### config.mk
export PLATFORM = ihp-sg13g2
export DESIGN_NAME = i2c_bert_controller
export DESIGN_NICKNAME = d
export VERILOG_FILES = /design/src/rtl/i2c_bert_controller.sv
export SDC_FILE = /design/constraint.sdc
export NUM_CORES = 1
export LEC_CHECK = 0
export BUFFER_PORTS_ARGS = -buffer_cell sg13g2_buf_1
export CAP_MARGIN = 20
export CORE_MARGIN = 24
export CORE_UTILIZATION = 30
export CTS_BUF_LIST = sg13g2_buf_4 sg13g2_buf_8
export DETAILED_ROUTE_END_ITERATION = 12
export PLACE_DENSITY = 0.53
export RECOVER_POWER = 25
export SKIP_CTS_REPAIR_TIMING = 1
export SYNTH_ARGS = -nofsm -noshare
export SYNTH_HDL_FRONTEND = slang
export SYNTH_SLANG_ARGS = --single-unit
### constraint.sdc
create_clock -name clk -period 1.7 [get_ports clk]
set_input_delay 0.34 -clock clk [delete_from_list [all_inputs] [get_ports clk]]
set_output_delay 0.34 -clock clk [all_outputs]
set_load 0.02 [all_outputs]
### src/rtl/i2c_bert_controller.sv
// I2C initiator: one bus primitive (START/WRITE/READ/STOP) per command, open-drain SCL/SDA.
// Latency: 4*CLKDIV cycles per quarter-set (START/STOP 16+1, byte 9*16+1 at CLKDIV=4) plus stretch time.
// Backpressure: cmd_ready is low from acceptance until the rsp_valid cycle; the timer freezes while a released SCL reads low.
module i2c_bert_controller #(
    parameter int CLKDIV = 4,
    parameter int CNTW   = 8
) (
    input  logic       clk,
    input  logic       rst_n,
    input  logic       cmd_valid,
    output logic       cmd_ready,
    input  logic [1:0] cmd_op,
    input  logic [7:0] cmd_wdata,
    input  logic       cmd_rd_nack,
    output logic       rsp_valid,
    output logic [7:0] rsp_rdata,
    output logic       rsp_ack,
    output logic       rsp_err,
    output logic       busy,
    input  logic       scl_i,
    input  logic       sda_i,
    output logic       scl_oe,
    output logic       sda_oe
);
    localparam logic [1:0]      OP_START = 2'd0;
    localparam logic [1:0]      OP_READ  = 2'd2;
    localparam logic [1:0]      OP_STOP  = 2'd3;
    localparam logic [CNTW-1:0] CNT_LAST = CNTW'(CLKDIV - 1);

    typedef enum logic [2:0] {S_IDLE, S_START, S_BIT, S_STOP, S_RESP} state_t;

    state_t          state, state_nxt;
    logic [1:0]      q, q_nxt;
    logic [CNTW-1:0] cnt, cnt_nxt;
    logic [3:0]      slot, slot_nxt;
    logic [7:0]      shreg, shreg_nxt;
    logic [7:0]      rsp_rdata_nxt;
    logic            rd_op, rd_op_nxt;
    logic            nack, nack_nxt;
    logic            ack_smp, ack_smp_nxt;
    logic            busy_nxt, scl_oe_nxt, sda_oe_nxt, rsp_ack_nxt, rsp_err_nxt;
    logic            active, stretch, q_end, last_slot;

    assign cmd_ready = (state == S_IDLE) || (state == S_RESP);
    assign rsp_valid = (state == S_RESP);
    assign active    = (state == S_START) || (state == S_BIT) || (state == S_STOP);
    // A released SCL that still reads low is a target holding the clock.
    assign stretch   = ~scl_oe & ~scl_i;
    assign q_end     = (cnt == CNT_LAST) & ~stretch;
    assign last_slot = (slot == 4'd8);

    always_ff @(posedge clk or negedge rst_n) begin
        if (!rst_n) begin
            state     <= S_IDLE;
            q         <= 2'd0;
            cnt       <= '0;
            slot      <= 4'd0;
            shreg     <= 8'd0;
            rd_op     <= 1'b0;
            nack      <= 1'b0;
            ack_smp   <= 1'b0;
            busy      <= 1'b0;
            scl_oe    <= 1'b0;
            sda_oe    <= 1'b0;
            rsp_rdata <= 8'd0;
            rsp_ack   <= 1'b0;
            rsp_err   <= 1'b0;
        end else begin
            state     <= state_nxt;
            q         <= q_nxt;
            cnt       <= cnt_nxt;
            slot      <= slot_nxt;
            shreg     <= shreg_nxt;
            rd_op     <= rd_op_nxt;
            nack      <= nack_nxt;
            ack_smp   <= ack_smp_nxt;
            busy      <= busy_nxt;
            scl_oe    <= scl_oe_nxt;
            sda_oe    <= sda_oe_nxt;
            rsp_rdata <= rsp_rdata_nxt;
            rsp_ack   <= rsp_ack_nxt;
            rsp_err   <= rsp_err_nxt;
        end
    end

    always_comb begin
        state_nxt     = state;
        q_nxt         = q;
        cnt_nxt       = cnt;
        slot_nxt      = slot;
        shreg_nxt     = shreg;
        rd_op_nxt     = rd_op;
        nack_nxt      = nack;
        ack_smp_nxt   = ack_smp;
        busy_nxt      = busy;
        scl_oe_nxt    = scl_oe;
        sda_oe_nxt    = sda_oe;
        rsp_rdata_nxt = rsp_rdata;
        rsp_ack_nxt   = rsp_ack;
        rsp_err_nxt   = rsp_err;

        if (active && !stretch) cnt_nxt = (cnt == CNT_LAST) ? '0 : cnt + 1'b1;
        if (active && q_end)    q_nxt   = q + 2'd1;

        // Line values below are those of the quarter being entered.
        case (state)
            S_IDLE, S_RESP: begin
                if (state == S_RESP) state_nxt = S_IDLE;
                if (cmd_valid) begin
                    cnt_nxt  = '0;
                    q_nxt    = 2'd0;
                    slot_nxt = 4'd0;
                    if (cmd_op == OP_START) begin
                        state_nxt  = S_START;
                        sda_oe_nxt = 1'b0;
                    end else if (!busy) begin
                        state_nxt   = S_RESP;
                        rsp_err_nxt = 1'b1;
                        rsp_ack_nxt = 1'b0;
                    end else if (cmd_op == OP_STOP) begin
                        state_nxt  = S_STOP;
                        sda_oe_nxt = 1'b1;
                    end else begin
                        state_nxt  = S_BIT;
                        rd_op_nxt  = (cmd_op == OP_READ);
                        nack_nxt   = cmd_rd_nack;
                        shreg_nxt  = cmd_wdata;
                        sda_oe_nxt = (cmd_op == OP_READ) ? 1'b0 : ~cmd_wdata[7];
                    end
                end
            end
            S_START: begin
                if (q_end) begin
                    case (q)
                        2'd0: scl_oe_nxt = 1'b0;
                        2'd1: sda_oe_nxt = 1'b1;
                        2'd2: scl_oe_nxt = 1'b1;
                        default: begin
                            state_nxt   = S_RESP;
                            busy_nxt    = 1'b1;
                            rsp_err_nxt = 1'b0;
                            rsp_ack_nxt = 1'b0;
                        end
                    endcase
                end
            end
            S_STOP: begin
                if (q_end) begin
                    case (q)
                        2'd0: scl_oe_nxt = 1'b0;
                        2'd1: sda_oe_nxt = 1'b0;
                        2'd2: ;
                        default: begin
                            state_nxt   = S_RESP;
                            busy_nxt    = 1'b0;
                            rsp_err_nxt = 1'b0;
                            rsp_ack_nxt = 1'b0;
                        end
                    endcase
                end
            end
            S_BIT: begin
                if (q_end) begin
                    case (q)
                        2'd0: scl_oe_nxt = 1'b0;
                        2'd1: ;
                        2'd2: begin
                            scl_oe_nxt = 1'b1;
                            if (last_slot) begin
                                ack_smp_nxt = ~rd_op & ~sda_i;
                            end else begin
                                shreg_nxt = {shreg[6:0], sda_i};
                                // Released a 1 but the line reads 0: another initiator won.
                                if (!rd_op && !sda_oe && !sda_i) begin
                                    state_nxt   = S_RESP;
                                    scl_oe_nxt  = 1'b0;
                                    sda_oe_nxt  = 1'b0;
                                    busy_nxt    = 1'b0;
                                    rsp_err_nxt = 1'b1;
                                    rsp_ack_nxt = 1'b0;
                                end
                            end
                        end
                        default: begin
                            if (last_slot) begin
                                state_nxt   = S_RESP;
                                rsp_err_nxt = 1'b0;
                                rsp_ack_nxt = ack_smp;
                                if (rd_op) rsp_rdata_nxt = shreg;
                            end else begin
                                slot_nxt = slot + 4'd1;
                                if (slot == 4'd7) sda_oe_nxt = rd_op & ~nack;
                                else              sda_oe_nxt = ~rd_op & ~shreg[7];
                            end
                        end
                    endcase
                end
            end
            default: state_nxt = S_IDLE;
        endcase
    end
endmodule

==> qor.yml <==
detailed_routing:
  drt_iter0_drc: 66
  route.metal3.wl_um: 3449
  via_count: 1708
  drc: 0
  drt_first_pass_iters: 4
  wl_metal4_um: 147
  wire_per_inst_um: 26.84
  postRouteAntennaNets: 0
  wirelength_um: 7543
  via_per_inst: 6.078
  drt-metal2-wl_um: 3934
logic_synthesis:
  synth_cell_type_count: 32
  ys_ff_latch: 41
  synthCells: 227
  yosysSeqAreaShare_pct: 49.14
  synth_area_um2: 4088
  synth-main-ff-cell: "dfrbpq_1"
  synth_nets: 243
  syn_area_per_cell_um2: 18.01
  ys.warnings.count: 1
place:
  dp_hpwl_um: 5905
  pre_cts_ws_ns: 0.1881
  place.gp.congestion: 0.4563
  place.port_buffers: 30
  dpl_cell_area_um2: 4329
sta:
  fin_crit_sh_pct: 84.47
  finalHoldViolCount: 0
  rsz0062_at_grt: "no"
  setup_ws_ns: 0.2640
  finalSetupTns_ns: 0
  slew_headroom_pct: 88.08
  worst_pin_slew_ns: 0.2988
  max_freq_mhz: 696.4
  report.final.slew_viol_count: 0
  clock_skew_ns: 0.006192
  setup_violations: 0
  period_needed_ns: 1.436
  hold_ws_ns: 0.2984
  fanout_violations: 0
floorplanning:
  nWellTaps: 0
  ioPinCount: 31
  start_util_pct: 30.91
  die_y_um: 164.7
  design.core.area_um2: 13230
  dieArea_um2: 27140
  die_x_um: 164.7
  num_rows: 30
critical_path:
  r2r_end: "rsp_rdata[1]"
  arrival_ns: 1.55
  cp-start-kind: "register"
  crit_path_end_kind: "register"
  rr_startpoint: "state[1]"
  required_ns: 1.81
  endpoint: "rsp_rdata[1]"
  r2r_slack_ns: 0.26
  cp-startpoint: "state[1]"
  path_class: "register to register"
  cp_max_fo: 8
  rr_worst_depth: 6
pwr:
  powerDensity_nw_per_um2: 657.8
  irDropWorstVdd_v: 0.004189
  p_leak_nw: 560.7
layout:
  drive_gt1_share_pct: 5.338
  layout_common_cells: "buf_1, dfrbpq_1, mux2_1"
  layout.cells.most_common: "buf_1"
  area_growth_pct: 9.587
  nets: 292
  finalInstanceArea_um2: 4480
  diodes: 0
  utilization_pct: 33.87
grt:
  antenna_found_initial: 0
  grt_pass1_wl_um: 12020
  grt-ovfl-total: 0
  track_usage_pct: 4.040
  grt_max_degree: 9
  grt_pass1_vias: 1854
min_path:
  hold_path.class: "primary input to register"
cts:
  clk_latency_ns: 0.23
  path_clk_slew_ns: 0.05
  h-tree-depth: 3
  cts_buffer_depth: 2
  cts_root_buf: "buf_4"
  cts_sinks: 41
  cts_tree: "built"
  cts_buffers: 9
flow_run:
  cap_violations: 0
status:
  outcome: "complete, no violations"
## worst min-delay path by stage
stage | startpoint | endpoint | slack [ns] | cells past startpoint
after CTS | cmd_rd_nack | nack | 0.28 | 2
final | cmd_rd_nack | nack | 0.30 | 2
after floorplan | cnt[1] | cnt[1] | 0.27 | 1
after global placement | cnt[1] | cnt[1] | 0.29 | 1
after detailed placement | cnt[1] | cnt[1] | 0.29 | 1
after global routing | cmd_rd_nack | nack | 0.27 | 2
## kinds of logic (layout without fill, tap and decap cells)
kind of cell    Yosys count  in the layout  share of synthesized area (%)
mux                      31             31                          13.76
flops                    41             41                          49.14
buf+inv                  18             72                          4.128
simple gates             93             93                          21.79
compound gates           35             35                          7.987
xor+xnor                  9              9                          3.196
## cells in the mapped netlist (4+ instances only)
| cell type | number | area share (%) |
|---|---|---|
| mux2_1 | 31 | 14 |
| and3_1 | 4 | 1.2 |
| inv_1 | 8 | 1.1 |
| a21oi_1 | 12 | 2.7 |
| nand3_1 | 11 | 2.4 |
| o21ai_1 | 19 | 4.2 |
| nand2_1 | 16 | 2.8 |
| nor2b_1 | 6 | 1.3 |
| nor3_1 | 6 | 1.3 |
| and2_1 | 8 | 1.8 |
| nor2_1 | 17 | 3.0 |
| xor2_1 | 6 | 2.1 |
| nand2b_1 | 4 | 0.89 |
| dfrbpq_1 | 41 | 49 |
## flip-flops by register name, summed over array words and instances (netlist names)
register / cells
state: 3
shreg: 8
cnt: 8
rsp_err: 1
sda_oe: 1
busy: 1
rsp_rdata: 8
rd_op: 1
ack_smp: 1
q: 2
nack: 1
slot: 4
rsp_ack: 1
scl_oe: 1
## critical path, stage by stage, from the launching register on
cell	delay (ns)
dfrbpq_1	0.26
nor2b_1	0.21
and2_1	0.20
and3_1	0.16
nand4_1	0.11
buf_1	0.21
mux2_1	0.17
## per-layer routing
layer	global-route usage [%]	share of wire, %	up-vias
Metal1	-	-	928
Metal2	9.888	52	755
Metal3	6.628	46	23
Metal4	0	1.9	2
Metal5	0	0.15	-
## cell type report
cell class                      instances  area [µm²]
Timing Repair Buffer                   48       348.4
Multi-Input combinational cell        168        1911
Clock buffer                            9       130.6
Inverter                                8       43.55
Fill cell                             875        8747
Sequential cell                        41        2009
Clock inverter                          7       38.10
## through the flow
stage / power [mW] / cells
3_5_place_dp: 2.531 / 265
2_1_floorplan: 2.315 / 227
6_report: 2.947 / 281
5_1_grt: 3.130 / 281
4_1_cts: 2.976 / 281
3_3_place_gp: 2.528 / 265
## report_power, final
part           switching, mW  internal (mW)
clock network          0.235          0.207
registers              0.121           1.59
logic                  0.423          0.373
total                  0.780           2.17
(Power assumes the default switching activity.)
